$ cat src/rtl/gavgunpool_if.sv
// Handshake bundle for the global average unpooling stage.
// The input sample side and the output beat side each use a valid/ready pair.
interface gavgunpool_if #(
  parameter int unsigned DATA_WIDTH = 12
);
  logic                  gavgunpool_ready_in;
  logic                  gavgunpool_valid_in;
  logic [DATA_WIDTH-1:0] gavgunpool_data_in;
  logic                  gavgunpool_ready_out;
  logic                  gavgunpool_valid_out;
  logic [DATA_WIDTH-1:0] gavgunpool_data_out;
  logic                  gavgunpool_last_out;

  modport slave (
    output gavgunpool_ready_in,
    input  gavgunpool_valid_in,
    input  gavgunpool_data_in,
    input  gavgunpool_ready_out,
    output gavgunpool_valid_out,
    output gavgunpool_data_out,
    output gavgunpool_last_out
  );

  modport master (
    input  gavgunpool_ready_in,
    output gavgunpool_valid_in,
    output gavgunpool_data_in,
    output gavgunpool_ready_out,
    input  gavgunpool_valid_out,
    input  gavgunpool_data_out,
    input  gavgunpool_last_out
  );
endinterface

$ cat src/rtl/gavgunpool.sv
// Global average unpooling: replays each accepted sample as POOL_SIZE beats,
// optionally scaled by 1/2^clog2(POOL_SIZE) once at load time.
module gavgunpool #(
  parameter int unsigned DATA_WIDTH = 12,
  parameter int unsigned POOL_SIZE  = 256,
  parameter bit          SCALE_EN   = 1'b1
) (
  input  logic        clk,
  input  logic        rst,
  gavgunpool_if.slave unpool_io
);
  localparam int unsigned SHIFT         = $clog2(POOL_SIZE);
  localparam int unsigned COUNTER_WIDTH = (SHIFT > 1) ? SHIFT : 1;

  localparam logic [0:0] ST_IDLE = 1'b0;
  localparam logic [0:0] ST_EMIT = 1'b1;

  logic [0:0]               state_q, state_d;
  logic [COUNTER_WIDTH-1:0] count_q, count_d;
  logic [DATA_WIDTH-1:0]    data_q,  data_d;
  logic                     valid_q, valid_d;
  logic                     last_q,  last_d;

  logic                  ready_in;
  logic                  in_xfer;
  logic                  out_xfer;
  logic                  next_is_last;
  logic [DATA_WIDTH-1:0] scaled;

  // Reload is allowed on the cycle the final beat leaves, giving gapless bursts.
  assign ready_in = (state_q == ST_IDLE) |
                    ((state_q == ST_EMIT) & last_q & unpool_io.gavgunpool_ready_out);
  assign in_xfer  = unpool_io.gavgunpool_valid_in & ready_in;
  assign out_xfer = valid_q & unpool_io.gavgunpool_ready_out;

  assign next_is_last = ((32'(count_q) + 32'd1) == 32'(POOL_SIZE - 1));

  assign scaled = SCALE_EN ? DATA_WIDTH'($signed(unpool_io.gavgunpool_data_in) >>> SHIFT)
                           : unpool_io.gavgunpool_data_in;

  always_ff @(posedge clk or posedge rst) begin
    if (rst) begin
      state_q <= ST_IDLE;
      count_q <= '0;
      data_q  <= '0;
      valid_q <= 1'b0;
      last_q  <= 1'b0;
    end else begin
      state_q <= state_d;
      count_q <= count_d;
      data_q  <= data_d;
      valid_q <= valid_d;
      last_q  <= last_d;
    end
  end

  always_comb begin
    state_d = state_q;
    count_d = count_q;
    data_d  = data_q;
    valid_d = valid_q;
    last_d  = last_q;

    case (state_q)
      ST_IDLE: begin
        valid_d = 1'b0;
        if (in_xfer) begin
          data_d  = scaled;
          count_d = '0;
          last_d  = (POOL_SIZE == 1);
          valid_d = 1'b1;
          state_d = ST_EMIT;
        end
      end
      ST_EMIT: begin
        if (out_xfer) begin
          if (!last_q) begin
            count_d = count_q + 1'b1;
            last_d  = next_is_last;
          end else if (in_xfer) begin
            data_d  = scaled;
            count_d = '0;
            last_d  = (POOL_SIZE == 1);
            valid_d = 1'b1;
          end else begin
            valid_d = 1'b0;
            last_d  = 1'b0;
            state_d = ST_IDLE;
          end
        end
      end
      default: begin
        state_d = ST_IDLE;
        valid_d = 1'b0;
        last_d  = 1'b0;
      end
    endcase
  end

  assign unpool_io.gavgunpool_ready_in  = ready_in;
  assign unpool_io.gavgunpool_valid_out = valid_q;
  assign unpool_io.gavgunpool_data_out  = data_q;
  assign unpool_io.gavgunpool_last_out  = last_q;
endmodule

$ cat src/flat_wrapper.sv
// flat-port wrapper written by rule: the top's interface ports become plain ports
module gavgunpool_flat 
#(
  parameter int unsigned DATA_WIDTH = 12,
  parameter int unsigned POOL_SIZE  = 256,
  parameter bit          SCALE_EN   = 1'b1
)
  (clk, rst, unpool_io_gavgunpool_ready_in, unpool_io_gavgunpool_valid_in, unpool_io_gavgunpool_data_in, unpool_io_gavgunpool_ready_out, unpool_io_gavgunpool_valid_out, unpool_io_gavgunpool_data_out, unpool_io_gavgunpool_last_out);
  gavgunpool_if #(.DATA_WIDTH(DATA_WIDTH)) unpool_io_i ();
  input  logic clk;
  input  logic rst;
  output wire logic [$bits(unpool_io_i.gavgunpool_ready_in)-1:0] unpool_io_gavgunpool_ready_in;
  input wire logic [$bits(unpool_io_i.gavgunpool_valid_in)-1:0] unpool_io_gavgunpool_valid_in;
  input wire logic [$bits(unpool_io_i.gavgunpool_data_in)-1:0] unpool_io_gavgunpool_data_in;
  input wire logic [$bits(unpool_io_i.gavgunpool_ready_out)-1:0] unpool_io_gavgunpool_ready_out;
  output wire logic [$bits(unpool_io_i.gavgunpool_valid_out)-1:0] unpool_io_gavgunpool_valid_out;
  output wire logic [$bits(unpool_io_i.gavgunpool_data_out)-1:0] unpool_io_gavgunpool_data_out;
  output wire logic [$bits(unpool_io_i.gavgunpool_last_out)-1:0] unpool_io_gavgunpool_last_out;
  assign unpool_io_gavgunpool_ready_in = unpool_io_i.gavgunpool_ready_in;
  assign unpool_io_i.gavgunpool_valid_in = unpool_io_gavgunpool_valid_in;
  assign unpool_io_i.gavgunpool_data_in = unpool_io_gavgunpool_data_in;
  assign unpool_io_i.gavgunpool_ready_out = unpool_io_gavgunpool_ready_out;
  assign unpool_io_gavgunpool_valid_out = unpool_io_i.gavgunpool_valid_out;
  assign unpool_io_gavgunpool_data_out = unpool_io_i.gavgunpool_data_out;
  assign unpool_io_gavgunpool_last_out = unpool_io_i.gavgunpool_last_out;
  gavgunpool #(.DATA_WIDTH(DATA_WIDTH), .POOL_SIZE(POOL_SIZE), .SCALE_EN(SCALE_EN)) u_core (.clk(clk), .rst(rst), .unpool_io(unpool_io_i));
endmodule
$ cat config.mk
export PLATFORM = ihp-sg13g2
export DESIGN_NAME = gavgunpool_flat
export DESIGN_NICKNAME = d
export VERILOG_FILES = /design/src/rtl/gavgunpool_if.sv /design/src/rtl/gavgunpool.sv /design/src/flat_wrapper.sv
export SDC_FILE = /design/constraint.sdc
export NUM_CORES = 1
export LEC_CHECK = 0
export ABC_CLOCK_PERIOD_IN_PS = 1400
export BUFFER_PORTS_ARGS = -buffer_cell sg13g2_buf_2
export CAP_MARGIN = 30
export CORE_AREA = 24 24 87 90
export DETAILED_ROUTE_END_ITERATION = 8
export DIE_AREA = 0 0 111 114
export PLACE_DENSITY_LB_ADDON = 0.15
export SETUP_SLACK_MARGIN = 0.5
export SYNTH_ARGS = -nofsm -noshare
export SYNTH_HDL_FRONTEND = slang
export SYNTH_SLANG_ARGS = --single-unit
$ cat constraint.sdc
create_clock -name clk -period 1.4 [get_ports clk]
set_clock_uncertainty 0.2 [all_clocks]
set_input_delay 0.21 -clock clk [delete_from_list [all_inputs] [get_ports clk]]
set_output_delay 0.21 -clock clk [all_outputs]
set_load 0.01 [all_outputs]
$ cat ihp-sg13g2_excerpts/config.mk
# Excerpt of ihp-sg13g2/config.mk
# The design's config.mk overrides what is set with ?=.
export DONT_USE_CELLS += \
sg13g2_lgcp_1 \
sg13g2_sighold \
sg13g2_slgcp_1 \
sg13g2_dfrbp_2
export MIN_ROUTING_LAYER    ?= Metal2
export MAX_ROUTING_LAYER    ?= Metal5
$ cat ihp-sg13g2_excerpts/tech.lef
# Excerpt of ihp-sg13g2/lef/sg13g2_tech.lef
LAYER Metal2
  TYPE ROUTING ;
  DIRECTION VERTICAL ;
  PITCH 0.48 ;
  WIDTH 0.20 ;
END Metal2
LAYER Metal3
  TYPE ROUTING ;
  DIRECTION HORIZONTAL ;
  PITCH 0.42 ;
  WIDTH 0.20 ;
END Metal3
LAYER Metal4
  TYPE ROUTING ;
  DIRECTION VERTICAL ;
  PITCH 0.48 ;
  WIDTH 0.20 ;
END Metal4
LAYER Metal5
  TYPE ROUTING ;
  DIRECTION HORIZONTAL ;
  PITCH 0.42 ;
  WIDTH 0.20 ;
END Metal5
# Excerpt of ihp-sg13g2/lef/sg13g2_stdcell.lef
SITE CoreSite
  CLASS CORE ;
  SIZE 0.48 BY 3.78 ;
END CoreSite
$ cat ihp-sg13g2_excerpts/setRC.tcl
# Excerpt of ihp-sg13g2/setRC.tcl
# Resistance in kohm and capacitance in pF, per um of wire. Final timing uses extracted values instead.
set_layer_rc -layer Metal2 -resistance 2.53519E-03 -capacitance 1.69121E-04
set_layer_rc -layer Metal3 -resistance 1.54329E-03 -capacitance 1.82832E-04
set_layer_rc -layer Metal4 -resistance 6.31424E-04 -capacitance 1.66454E-04
set_layer_rc -layer Metal5 -resistance 6.84051E-04 -capacitance 8.57431E-05
set_wire_rc -signal -resistance 2.07259E-03 -capacitance 1.73072E-04
set_wire_rc -clock -resistance 2.48603E-03 -capacitance 1.44812E-04
$ cat ihp-sg13g2_excerpts/cells.lib
/* An excerpt, not the whole library; the values are those that the flow read. It holds, for a
   selection of cell families, the type with the most total area after synthesis of the first run.
   It also covers part of the worst setup path after synthesis of the first run. Delay tables are
   given for some arcs of that path, cut to the rows and columns near its slews and loads. Of an
   arc's conditions, only those that set its delay on the path are kept. Further tables are
   examples, with their first few index points only. Everything else is left out. */
/* ihp-sg13g2/lib/sg13g2_stdcell_typ_1p20V_25C.lib */
library (sg13g2_stdcell_typ_1p20V_25C) {
  delay_model : table_lookup;
  capacitive_load_unit (1,pf);
  leakage_power_unit : "1pW";
  time_unit : "1ns";
  voltage_unit : "1V";
  nom_temperature : 25;
  nom_voltage : 1.2;
  operating_conditions (sg13g2_stdcell_typ_1p20V_25C) {
    process : 1;
    temperature : 25;
    voltage : 1.2;
  }
  lu_table_template (TIMING_DELAY_7x7ds1) {
    variable_1 : input_net_transition;
    variable_2 : total_output_net_capacitance;
  }
  power_lut_template (passive_POWER_7x1ds1) {
    variable_1 : input_transition_time;
  }
  cell (sg13g2_a21o_1) {
    area : 12.7008;
    cell_leakage_power : 158.296;
    pin (X) {
      direction : "output";
      function : "((A1*A2)+B1)";
    }
    pin (A1) {
      direction : "input";
      capacitance : 0.00271758;
    }
    pin (A2) {
      direction : "input";
      capacitance : 0.00280734;
    }
    pin (B1) {
      direction : "input";
      capacitance : 0.00263163;
    }
  }
  cell (sg13g2_buf_1) {
    area : 7.2576;
    cell_leakage_power : 110.317;
    pin (X) {
      direction : "output";
      function : "A";
    }
    pin (A) {
      direction : "input";
      capacitance : 0.00226339;
    }
  }
  cell (sg13g2_dfrbpq_1) {
    area : 48.9888;
    cell_leakage_power : 510.516;
    pin (Q) {
      direction : "output";
      function : "IQ";
      timing () {
        related_pin : "CLK";
        timing_sense : non_unate;
        timing_type : rising_edge;
        cell_rise (TIMING_DELAY_7x7ds1) {
          index_1 ("0.0186, 0.0966");
          index_2 ("0.001, 0.0234, 0.039");
          values ( \
            "0.156312, 0.221556, 0.264872", \
            "0.193883, 0.259702, 0.303134" \
          );
        }
      }
    }
    pin (CLK) {
      direction : "input";
      capacitance : 0.00276968;
      internal_power () {
        rise_power (passive_POWER_7x1ds1) {
          index_1 ("0.0186, 0.0966");
          values ( \
            "0.0110468, 0.0106605" \
          );
        }
      }
    }
    pin (D) {
      direction : "input";
      capacitance : 0.00141962;
    }
    pin (RESET_B) {
      direction : "input";
      capacitance : 0.00508666;
    }
    ff (IQ,IQN) {
      clear : "RESET_B'";
      clocked_on : "CLK";
      next_state : "D";
    }
  }
  cell (sg13g2_mux2_1) {
    area : 18.144;
    cell_leakage_power : 246.339;
    pin (X) {
      direction : "output";
      function : "(!S*A0)+(S*A1)";
    }
    pin (A0) {
      direction : "input";
      capacitance : 0.00278055;
    }
    pin (A1) {
      direction : "input";
      capacitance : 0.00288461;
    }
    pin (S) {
      direction : "input";
      capacitance : 0.00505031;
    }
  }
  cell (sg13g2_nand4_1) {
    area : 10.8864;
    pin (Y) {
      direction : "output";
      function : "!(A*B*C*D)";
      timing () {
        related_pin : "D";
        timing_sense : negative_unate;
        timing_type : combinational;
        cell_fall (TIMING_DELAY_7x7ds1) {
          index_1 ("0.0186, 0.0966, 0.174");
          index_2 ("0.001, 0.0234");
          values ( \
            "0.0829563, 0.26089", \
            "0.108794, 0.289985", \
            "0.1265, 0.313436" \
          );
        }
      }
    }
    pin (A) {
      direction : "input";
      capacitance : 0.00287103;
    }
    pin (B) {
      direction : "input";
      capacitance : 0.00301034;
    }
    pin (C) {
      direction : "input";
      capacitance : 0.00302907;
    }
    pin (D) {
      direction : "input";
      capacitance : 0.00299934;
    }
  }
  cell (sg13g2_o21ai_1) {
    area : 9.072;
    cell_leakage_power : 126.64;
    pin (Y) {
      direction : "output";
      function : "!((A1+A2)*B1)";
      timing () {
        related_pin : "B1";
        timing_sense : negative_unate;
        timing_type : combinational;
        when : "(!A1 * A2)";
        cell_rise (TIMING_DELAY_7x7ds1) {
          index_1 ("0.0186, 0.0966, 0.174");
          index_2 ("0.001, 0.0234");
          values ( \
            "0.0262113, 0.103863", \
            "0.049992, 0.147256", \
            "0.0625123, 0.18345" \
          );
        }
      }
    }
    pin (A1) {
      direction : "input";
      capacitance : 0.00337155;
    }
    pin (A2) {
      direction : "input";
      capacitance : 0.0033406;
    }
    pin (B1) {
      direction : "input";
      capacitance : 0.00320963;
    }
  }
  cell (sg13g2_or3_1) {
    area : 12.7008;
    pin (X) {
      direction : "output";
      function : "(A+B+C)";
      timing () {
        related_pin : "C";
        timing_sense : positive_unate;
        timing_type : combinational;
        cell_fall (TIMING_DELAY_7x7ds1) {
          index_1 ("0.0186, 0.0966");
          index_2 ("0.001, 0.0234");
          values ( \
            "0.11264, 0.18736", \
            "0.141305, 0.216676" \
          );
        }
      }
    }
    pin (A) {
      direction : "input";
      capacitance : 0.00259423;
    }
    pin (B) {
      direction : "input";
      capacitance : 0.00252763;
    }
    pin (C) {
      direction : "input";
      capacitance : 0.00240308;
    }
  }
}
The excerpt's cells in the synthesized netlist of the first run
{"cell_type": "dfrbpq_1", "count": 15, "total_area_um2": 734.8}
{"cell_type": "mux2_1", "count": 6, "total_area_um2": 108.9}
{"cell_type": "o21ai_1", "count": 9, "total_area_um2": 81.6}
{"cell_type": "buf_1", "count": 8, "total_area_um2": 58.1}
{"cell_type": "a21o_1", "count": 4, "total_area_um2": 50.8}
{"cell_type": "or3_1", "count": 1, "total_area_um2": 12.7}
{"cell_type": "nand4_1", "count": 1, "total_area_um2": 10.9}
{"cell_type": "other types (19)", "count": 41, "total_area_um2": 397.3}
{"cell_type": "total", "count": 85, "total_area_um2": 1455.1}

Worst setup path after synthesis of the first run, arc by arc
Ideal clock, no wire load.
{"block": "synth_launch", "kind": "register to register", "launch_clock_arrival_ns": 0.0000}
{"cell_type": "dfrbpq_1", "arc": "CLK -> Q", "edge_in_out": "rise -> rise", "input_transition_ns": 0.0000, "fanout": 5, "load_cap_pF": 0.0177, "cell_delay_ns": 0.1960}
{"cell_type": "nand4_1", "arc": "D -> Y", "edge_in_out": "rise -> fall", "input_transition_ns": 0.0814, "fanout": 4, "load_cap_pF": 0.0103, "cell_delay_ns": 0.1789}
{"cell_type": "or4_1", "arc": "D -> X", "edge_in_out": "fall -> fall", "input_transition_ns": 0.1512, "fanout": 2, "load_cap_pF": 0.0054, "cell_delay_ns": 0.2004}
{"cell_type": "or3_1", "arc": "C -> X", "edge_in_out": "fall -> fall", "input_transition_ns": 0.0507, "fanout": 1, "load_cap_pF": 0.0031, "cell_delay_ns": 0.1315}
{"cell_type": "o21ai_1", "arc": "B1 -> Y", "edge_in_out": "fall -> rise", "input_transition_ns": 0.0349, "fanout": 1, "load_cap_pF": 0.0014, "cell_delay_ns": 0.0327}
{"block": "synth_path_end", "arrival_ns": 0.7396, "t_required_ns": 1.0730, "path_slack_ns": 0.3334}

==> impl_metrics.yaml, run 1 <==
run_status:
  status: "finished, final reports clean"
clock_network:
  cts_tree: "built"
  clk_pin_slew_worst_paths_ps: 50
  cts_buffers: 5
  clk_path_buf_depth: 2
  h-tree-depth: 2
  cts.sinks: 15
  root_buffer: "buf_2"
  clock_latency_ps: 190
hold_path:
  hold_depth: 2
  worst_hold_path_type: "primary input to flop"
  hold_start: "unpool_io_gavgunpool_valid_in"
  min_to: "u_core.state_q"
logic_synthesis:
  synthCells: 85
  synthMuxAreaShare_pct: 7.48
  synth.area.top_cells: "dfrbpq_1, mux2_1, o21ai_1"
  synth_common_cells: "dfrbpq_1, o21ai_1, buf_1, nand2_1, mux2_1"
  syn_area_sq_um: 1460
  synth_xor_area_share_pct: 2.00
  mappedNetlistNets: 101
  yosysWarnings: 1
  synthMostInstantiatedCell: "dfrbpq_1"
  synth-simple-area-share_pct: 20.8
  synth_top_area_share_pct: 50.5
  synth.yosys.seq_area_share_pct: 50.5
  synth_ff_type: "dfrbpq_1"
  synth-seq-cells: 15
  synth.largest_area_cell: "dfrbpq_1"
  synth_comb_area_leader: "simple AND/OR/NAND/NOR gates"
  synth-compound-area-share_pct: 11.7
  synth.distinct_cells: 26
  synth.avg_cell_area_sq_um: 17.1
worst_setup_path:
  reg2reg_slack_ps: 310
  cp_slowest_cell: "dfrbpq_2"
  crit_family: "simple AND/OR/NAND/NOR gates"
  critPathKind: "flop to flop"
  cp-start-kind: "flop"
  critPathMaxStageDelay_ps: 210
  cp.arrival_ps: 940
  r2r_end: "u_core.unpool_io.gavgunpool_last_out"
  path_max_fanout: 3
  path_cells: "nand4_1 > buf_2 > or4_1 > o21ai_1"
  reg2regPathDepth: 4
  worst-path-buf-inv: 1
  cp_data_required_time_ps: 1250
  r2r-start: "u_core.count_q[2]"
  end_kind: "flop"
placement:
  port_buffers: 22
  post_dp_cell_area_sq_um: 1640
  gp_congestion: 0.527
  hpwl_microns: 2130
global_routing:
  grt_overflow: 0
  antenna_found_initial: 0
  grt_max_degree: 9
  grt_pass1_vias: 736
  grt_util_all_layers_pct: 3.72
  grt_pass1_wl_microns: 4860
power:
  leakagePower_nw: 119
  p_per_area_nw_per_um2: 645
  vdd_drop_max_uv: 3920
layout:
  fin_area_sq_um: 2220
  area.growth.synth_to_final_pct: 52.6
  antenna_cells: 0
  layout.area.seq_sq_um: 753
  final.fill_count: 202
  multi_input_area_sq_um: 637
  drive_above_1_share_pct: 44.1
  nNetsFinal: 151
sta:
  tns_ps: 0
  post-route-period-util_pct: 77.8
  period_needed_ps: 1090
  hold_viol_final: 0
  setup_viol: 0
  max_clock_freq_ghz: 0.918
  finalMaxSlewViolations: 0
  rsz0062_at_grt: "true"
  slew_headroom_pct: 90.7
  drv_fanout: 0
  worst_pin_slew_ps: 234
routing:
  drc_errors: 0
  drt_iter0_drc: 50
  via_count: 721
  drtAntennaViolNets: 0
  dr.pass1.iters: 3
  post_drt_wl_per_cell_microns: 24.3
  wl_microns: 3300
  detail_route.vias_per_cell: 5.30
floorplanning:
  start_util_pct: 38.3
  taps: 0
  fp.dieH_microns: 114
  core_sq_um: 3800
  dieArea_sq_um: 12700
  io_pins: 31
  num_rows: 16
  dieWidth_microns: 111
run:
  drv_cap: 0
## per-stage QoR
step	total power [W]	hold slack [ps]	worst slack [ps]	std cells	utilization, %
6_report	0.00143	40.0	310	136	58.4
5_1_grt	0.00151	34.9	217	136	58.4
4_1_cts	0.00136	7.06	324	124	52.4
3_5_place_dp	0.00102	104	220	102	43.1
3_3_place_gp	0.00102	109	224	102	43.1
2_1_floorplan	0.000917	85.6	356	85	-
## flip-flops by register name, indices dropped and copies added (netlist names)
register                               cells
u_core.count_q                             8
u_core.unpool_io.gavgunpool_data_out       4
u_core.state_q                             1
u_core.unpool_io.gavgunpool_last_out       1
u_core.unpool_io.gavgunpool_valid_out      1
## area by class of cell
class,instances,area share [%]
clock inverter,1,0.245
multi-input combinational,56,28.7
timing repair buffer,52,33.3
clock buffer,7,2.70
sequential,15,33.9
inverter,5,1.23
## layout by cell type, fill, tap and decap left out
cell type / count
dfrbpq_2: 10
and4_1: 1
nand2_1: 2
nor2_1: 2
buf_2: 22
mux2_1: 6
buf_8: 18
xor2_1: 1
or4_1: 2
dlygate4sd3_1: 4
nand4_1: 1
or3_1: 1
or3_2: 1
inv_1: 6
o21ai_1: 9
a21oi_1: 2
a22oi_1: 1
xnor2_1: 1
nand2_2: 5
and2_2: 1
nor2b_1: 2
nor3_1: 1
a21oi_2: 1
nor2b_2: 1
nand3_1: 4
buf_1: 15
nor4_1: 1
nand2b_2: 1
nand2b_1: 5
dfrbpq_1: 5
a21o_1: 4
## per-layer routing
layer / vias to the layer above / wire [microns] / GRT usage (%)
Metal4: 0 / 81 / 0
Metal3: 11 / 1340 / 5.63
Metal1: 396 / - / -
Metal2: 314 / 1880 / 9.83
Metal5: - / 0 / 0
## power breakdown
part | internal [W] | total, W | switching (W)
Clock | 0.0000887 | 0.000192 | 0.000103
Combinational | 0.000298 | 0.000486 | 0.000188
Sequential | 0.000705 | 0.000754 | 0.0000486
## cells by family after synthesis
| group | Yosys count |
|---|---|
| simple gates | 31 |
| mux | 6 |
| xor+xnor | 2 |
| flops | 15 |
| compound gates | 17 |
| buf+inv | 14 |
## timing repair
item / 4_1_cts / 5_1_grt
setup buffers: 14 / 8
endpoints found under the setup margin: 26 / 30
endpoints found under the hold margin: 0 / 4
hold buffers: 0 / 4
resized for setup: 18 / 18
pin swaps: 3 / 11
## worst max-delay path by stage
stage	slack, ps	to	startpoint	cells past startpoint
finish	310	u_core.unpool_io.gavgunpool_last_out	u_core.count_q[2]	4
global placement	220	u_core.count_q[6]	unpool_io_gavgunpool_ready_out	5
detailed placement	220	u_core.count_q[6]	unpool_io_gavgunpool_ready_out	5
CTS	320	u_core.count_q[7]	u_core.count_q[1]	4
global route	220	u_core.unpool_io.gavgunpool_last_out	u_core.count_q[2]	4
floorplan	360	u_core.count_q[6]	u_core.state_q	5
(Power assumes the default switching activity.)
==> run 2, diff against run 1 <==
--- a/config.mk
+++ b/config.mk
@@ -5,7 +5,7 @@
 export SDC_FILE = /design/constraint.sdc
 export NUM_CORES = 1
 export LEC_CHECK = 0
-export ABC_CLOCK_PERIOD_IN_PS = 1400
+export ABC_CLOCK_PERIOD_IN_PS = 1100
 export BUFFER_PORTS_ARGS = -buffer_cell sg13g2_buf_2
 export CAP_MARGIN = 30
 export CORE_AREA = 24 24 87 90
==> constraint.sdc (replaced) <==
create_clock -name clk -period 1.1 [get_ports clk]
set_clock_uncertainty 0.2 [all_clocks]
set_input_delay 0.165 -clock clk [delete_from_list [all_inputs] [get_ports clk]]
set_output_delay 0.165 -clock clk [all_outputs]
set_load 0.01 [all_outputs]
==> impl_metrics.yaml, run 2 (same netlist as run 1, synthesis figures left out) <==
floorplanning:
  dieArea_sq_um: 12700
  core_sq_um: 3800
  num_rows: 16
  taps: 0
  io_pins: 31
  fp.dieH_microns: 114
  start_util_pct: 38.3
  dieWidth_microns: 111
run_status:
  status: "finished, violations left"
  violations: "negative hold slack"
worst_setup_path:
  crit_family: "simple AND/OR/NAND/NOR gates"
  worst-path-buf-inv: 0
  cp.arrival_ps: 940
  path_max_fanout: 3
  cp_slowest_cell: "or4_1"
  cp-start-kind: "flop"
  critPathKind: "flop to flop"
  end_kind: "flop"
  critPathMaxStageDelay_ps: 210
  path_cells: "nand4_1 > or4_1 > or3_1 > o21ai_1"
  cp_data_required_time_ps: 960
placement:
  gp_congestion: 0.507
  port_buffers: 22
  post-place-ws_ps: 23.4
  hpwl_microns: 2250
  post_dp_cell_area_sq_um: 1710
  placedCellCount: 112
sta:
  setup_viol: 0
  finalMaxSlewViolations: 0
  max_clock_freq_ghz: 0.931
  post-route-period-util_pct: 97.7
  hold_viol_final: 5
  tns_ps: 0
  rsz0062_at_grt: "true"
  worst_pin_slew_ps: 161
  slew_headroom_pct: 93.6
  setup_slack_ps: 25.8
  period_needed_ps: 1070
  holdWs_ps: -29.8
  drv_fanout: 0
routing:
  via_count: 803
  drtAntennaViolNets: 0
  detail_route.vias_per_cell: 5.50
  dr.pass1.iters: 4
  wl_microns: 3450
  post_drt_wl_per_cell_microns: 23.6
  drc_errors: 0
  drt_iter0_drc: 77
run:
  drv_cap: 0
clock_network:
  h-tree-depth: 2
  clk_path_buf_depth: 2
  cts_tree: "built"
  clock_latency_ps: 190
  root_buffer: "buf_2"
  clk_pin_slew_worst_paths_ps: 60
  cts_buffers: 5
  cts.sinks: 15
layout:
  nNetsFinal: 162
  stdcell_count: 146
  top_register: "u_core.count_q"
  drive_above_1_share_pct: 44.5
  antenna_cells: 0
  final_common_cell: "buf_1"
  fin_area_sq_um: 2320
  area.growth.synth_to_final_pct: 59.4
  largest_reg_flops: 8
  final_cell_mix: "buf_1, buf_2, buf_8"
global_routing:
  grt_overflow: 0
  grt_max_degree: 9
  grt_util_all_layers_pct: 4.03
  grt_pass1_wl_microns: 5310
  antenna_found_initial: 0
  grt_pass1_vias: 828
hold_path:
  worst_hold_path_type: "primary input to flop"
power:
  vdd_drop_max_uv: 4550
  p_per_area_nw_per_um2: 822
  leakagePower_nw: 115
==> run 2: metal layers <==
layer / wire [microns] / GRT usage (%) / vias up / share of wire (%)
Metal5: 0 / 0 / - / 0
Metal4: 95 / 0 / 0 / 2.8
Metal3: 1350 / 5.83 / 20 / 39
Metal2: 1990 / 11.0 / 362 / 58
Metal1: - / - / 421 / -
==> run 2: worst reg2reg max path, delay by kind of cell (launching register included) <==
family	cells	stage delay, ps
AOI/OAI and AO/OA	1	40
DFF	1	200
and+or+nand+nor	3	500
==> run 2: path summary, 6_finish.rpt <==
path / start / to / slack, ps / cells past startpoint
max in group asynchronous: rst / u_core.count_q[4] / 510 / 3
min in group asynchronous: rst / u_core.unpool_io.gavgunpool_last_out / 10 / 2
hold reg to reg: u_core.count_q[3] / u_core.count_q[3] / 120 / 2
setup reg to reg: u_core.count_q[2] / u_core.count_q[7] / 30 / 4
setup / recovery: u_core.count_q[2] / u_core.count_q[7] / 30 / 4
hold / removal: unpool_io_gavgunpool_data_in[8] / u_core.unpool_io.gavgunpool_data_out[0] / -30 / 2
==> run 2: area by class of cell <==
cell class                      count  area, sq um
Fill cell                         200         1480
Multi-Input combinational cell     56          650
Inverter                            5         32.7
Clock buffer                        6         52.6
Clock inverter                      1         5.44
Timing Repair Buffer               63          829
Sequential cell                    15          749
==> run 2: stage by stage <==
step	utilization (%)	hold WS, ps	total power (W)
2_1_floorplan	-	85.6	0.00118
3_3_place_gp	45.0	105	0.00132
6_report	61.0	-29.8	0.00190
4_1_cts	57.5	-34.2	0.00180
3_5_place_dp	45.0	101	0.00132
5_1_grt	61.0	-49.3	0.00200
==> run 2: power breakdown <==
group | total, W | switching [W] | internal, W
Sequential | 0.000962 | 0.0000657 | 0.000897
Combinational | 0.000703 | 0.000265 | 0.000438
Clock | 0.000239 | 0.000136 | 0.000103
Total | 0.00190 | 0.000467 | 0.00144
==> run 2: timing repair <==
| action | in CTS | in global routing |
|---|---|---|
| setup buffers | 21 | 6 |
| setup endpoints to repair | 38 | 30 |
| pin swaps | 9 | 4 |
| hold endpoints to repair | 5 | 10 |
| gates resized for setup | 29 | 15 |
==> run 3, diff against run 2 <==
--- a/config.mk
+++ b/config.mk
@@ -9,6 +9,7 @@
 export BUFFER_PORTS_ARGS = -buffer_cell sg13g2_buf_2
 export CAP_MARGIN = 30
 export CORE_AREA = 24 24 87 90
+export CTS_BUF_LIST = sg13g2_buf_8 sg13g2_buf_16
 export DETAILED_ROUTE_END_ITERATION = 8
 export DIE_AREA = 0 0 111 114
 export PLACE_DENSITY_LB_ADDON = 0.15
==> impl_metrics.yaml, run 3 (same netlist as run 1, synthesis figures left out) <==
run_status:
  status: "finished, final reports clean"
layout:
  largest_reg_flops: 8
  final_common_cell: "buf_8"
  top_register: "u_core.count_q"
  multi_input_area_sq_um: 673
  final.fill_count: 189
  nNetsFinal: 159
  final_cell_mix: "buf_8, buf_1, buf_2"
  drive_above_1_share_pct: 48.3
  area.growth.synth_to_final_pct: 65.5
  layout.area.seq_sq_um: 751
  antenna_cells: 0
floorplanning:
  start_util_pct: 38.3
  taps: 0
  num_rows: 16
  core_sq_um: 3800
  fp.dieH_microns: 114
  dieWidth_microns: 111
  dieArea_sq_um: 12700
  io_pins: 31
placement:
  gp_congestion: 0.507
  port_buffers: 22
  hpwl_microns: 2250
worst_setup_path:
  cp-start-kind: "flop"
  path_cells: "nand4_1 > or4_1 > or3_1 > o21ai_1"
  critPathMaxStageDelay_ps: 220
  end_kind: "flop"
  path_max_fanout: 3
  critPathKind: "flop to flop"
  cp_slowest_cell: "or4_1"
  cp_data_required_time_ps: 910
  cp.arrival_ps: 880
  crit_family: "simple AND/OR/NAND/NOR gates"
  critical_path.startpoint: "u_core.count_q[2]"
  worst-path-buf-inv: 0
  r2r-start: "u_core.count_q[2]"
routing:
  dr.pass1.iters: 4
  post_drt_wl_per_cell_microns: 24.1
  drtAntennaViolNets: 0
  detail_route.vias_per_cell: 5.57
  via_count: 797
  drt_iter0_drc: 67
  drc_errors: 0
  wl_microns: 3450
power:
  power_w: 0.00217
  leakagePower_nw: 113
  p_per_area_nw_per_um2: 902
  vdd_drop_max_uv: 5950
hold_path:
  hold_start: "unpool_io_gavgunpool_data_in[10]"
  worst_hold_path_type: "primary input to flop"
clock_network:
  cts_tree: "built"
  clock_latency_ps: 140
  h-tree-depth: 2
  clk_path_buf_depth: 2
  clk_pin_slew_worst_paths_ps: 30
  cts_buffers: 5
  root_buffer: "buf_8"
  cts.sinks: 15
global_routing:
  grt_max_degree: 9
  grt_pass1_wl_microns: 5340
  grt_overflow: 0
  grt_pass1_vias: 795
  antenna_found_initial: 0
  grt_util_all_layers_pct: 4.03
run:
  drv_cap: 0
sta:
  period_needed_ps: 1080
  setup_viol: 0
  max_clock_freq_ghz: 0.929
  slew_headroom_pct: 94.0
  post-route-period-util_pct: 97.9
  worst_pin_slew_ps: 150
  finalMaxSlewViolations: 0
  rsz0062_at_grt: "true"
  tns_ps: 0
  hold_viol_final: 0
  drv_fanout: 0
[run 3: cell type report]
cell class | instances | share of cell area [%]
timing repair buffer | 60 | 34.1
sequential | 15 | 31.2
multi-input combinational | 56 | 28.0
clock buffer | 5 | 4.90
inverter | 5 | 1.36
clock inverter | 2 | 0.452
[run 3: worst paths after layout]
path | end | slack (ps) | cells past startpoint
max reg2reg | u_core.count_q[7] | 20 | 4
max | u_core.count_q[7] | 20 | 4
min in group asynchronous | u_core.state_q | 80 | 2
min | u_core.unpool_io.gavgunpool_data_out[2] | 20 | 2
min reg2reg | u_core.count_q[7] | 120 | 2
max in group asynchronous | u_core.count_q[4] | 520 | 3
[run 3: stage by stage]
stage / utilization, % / setup slack (ps) / cells / cell area (sq um) / hold slack, ps
after floorplan: - / 56.3 / 85 / 1500 / 85.6
after global placement: 45.0 / 13.2 / 112 / 1710 / 105
after detailed placement: 45.0 / 23.4 / 112 / 1710 / 101
after CTS: 59.9 / 35.7 / 137 / 2280 / 17.8
after global routing: 63.3 / 6.27 / 143 / 2410 / 25.5
final: 63.3 / 23.2 / 143 / 2410 / 20.8
[run 3: where the power goes]
part	total [W]	internal, W	switching (W)
clock	0.000508	0.000339	0.000169
sequential	0.000974	0.000904	0.0000695
combinational	0.000689	0.000428	0.000261
total	0.00217	0.00167	0.000500
[run 3: worst reg2reg max path, delay by kind of cell (launching register included)]
| kind | cells | stage delay, ps |
|---|---|---|
| flops | 1 | 190 |
| simple gates | 3 | 510 |
| compound gates | 1 | 40 |
[run 3: repair_timing]
item | 4_1_cts | 5_1_grt
endpoints found under the hold margin | 0 | 0
setup buffers | 18 | 6
hold buffers | 0 | 0
resized for setup | 33 | 15
setup endpoints to repair | 38 | 35
pin swaps | 6 | 11
[run 3: metal layers]
metal | share of wire (%) | vias up | wire (microns) | global-route usage [%]
Metal2 | 57 | 357 | 1980 | 11.1
Metal3 | 40 | 23 | 1380 | 5.77
Metal1 | - | 417 | - | -
Metal4 | 2.7 | 0 | 94 | 0
Metal5 | 0 | - | 0 | 0
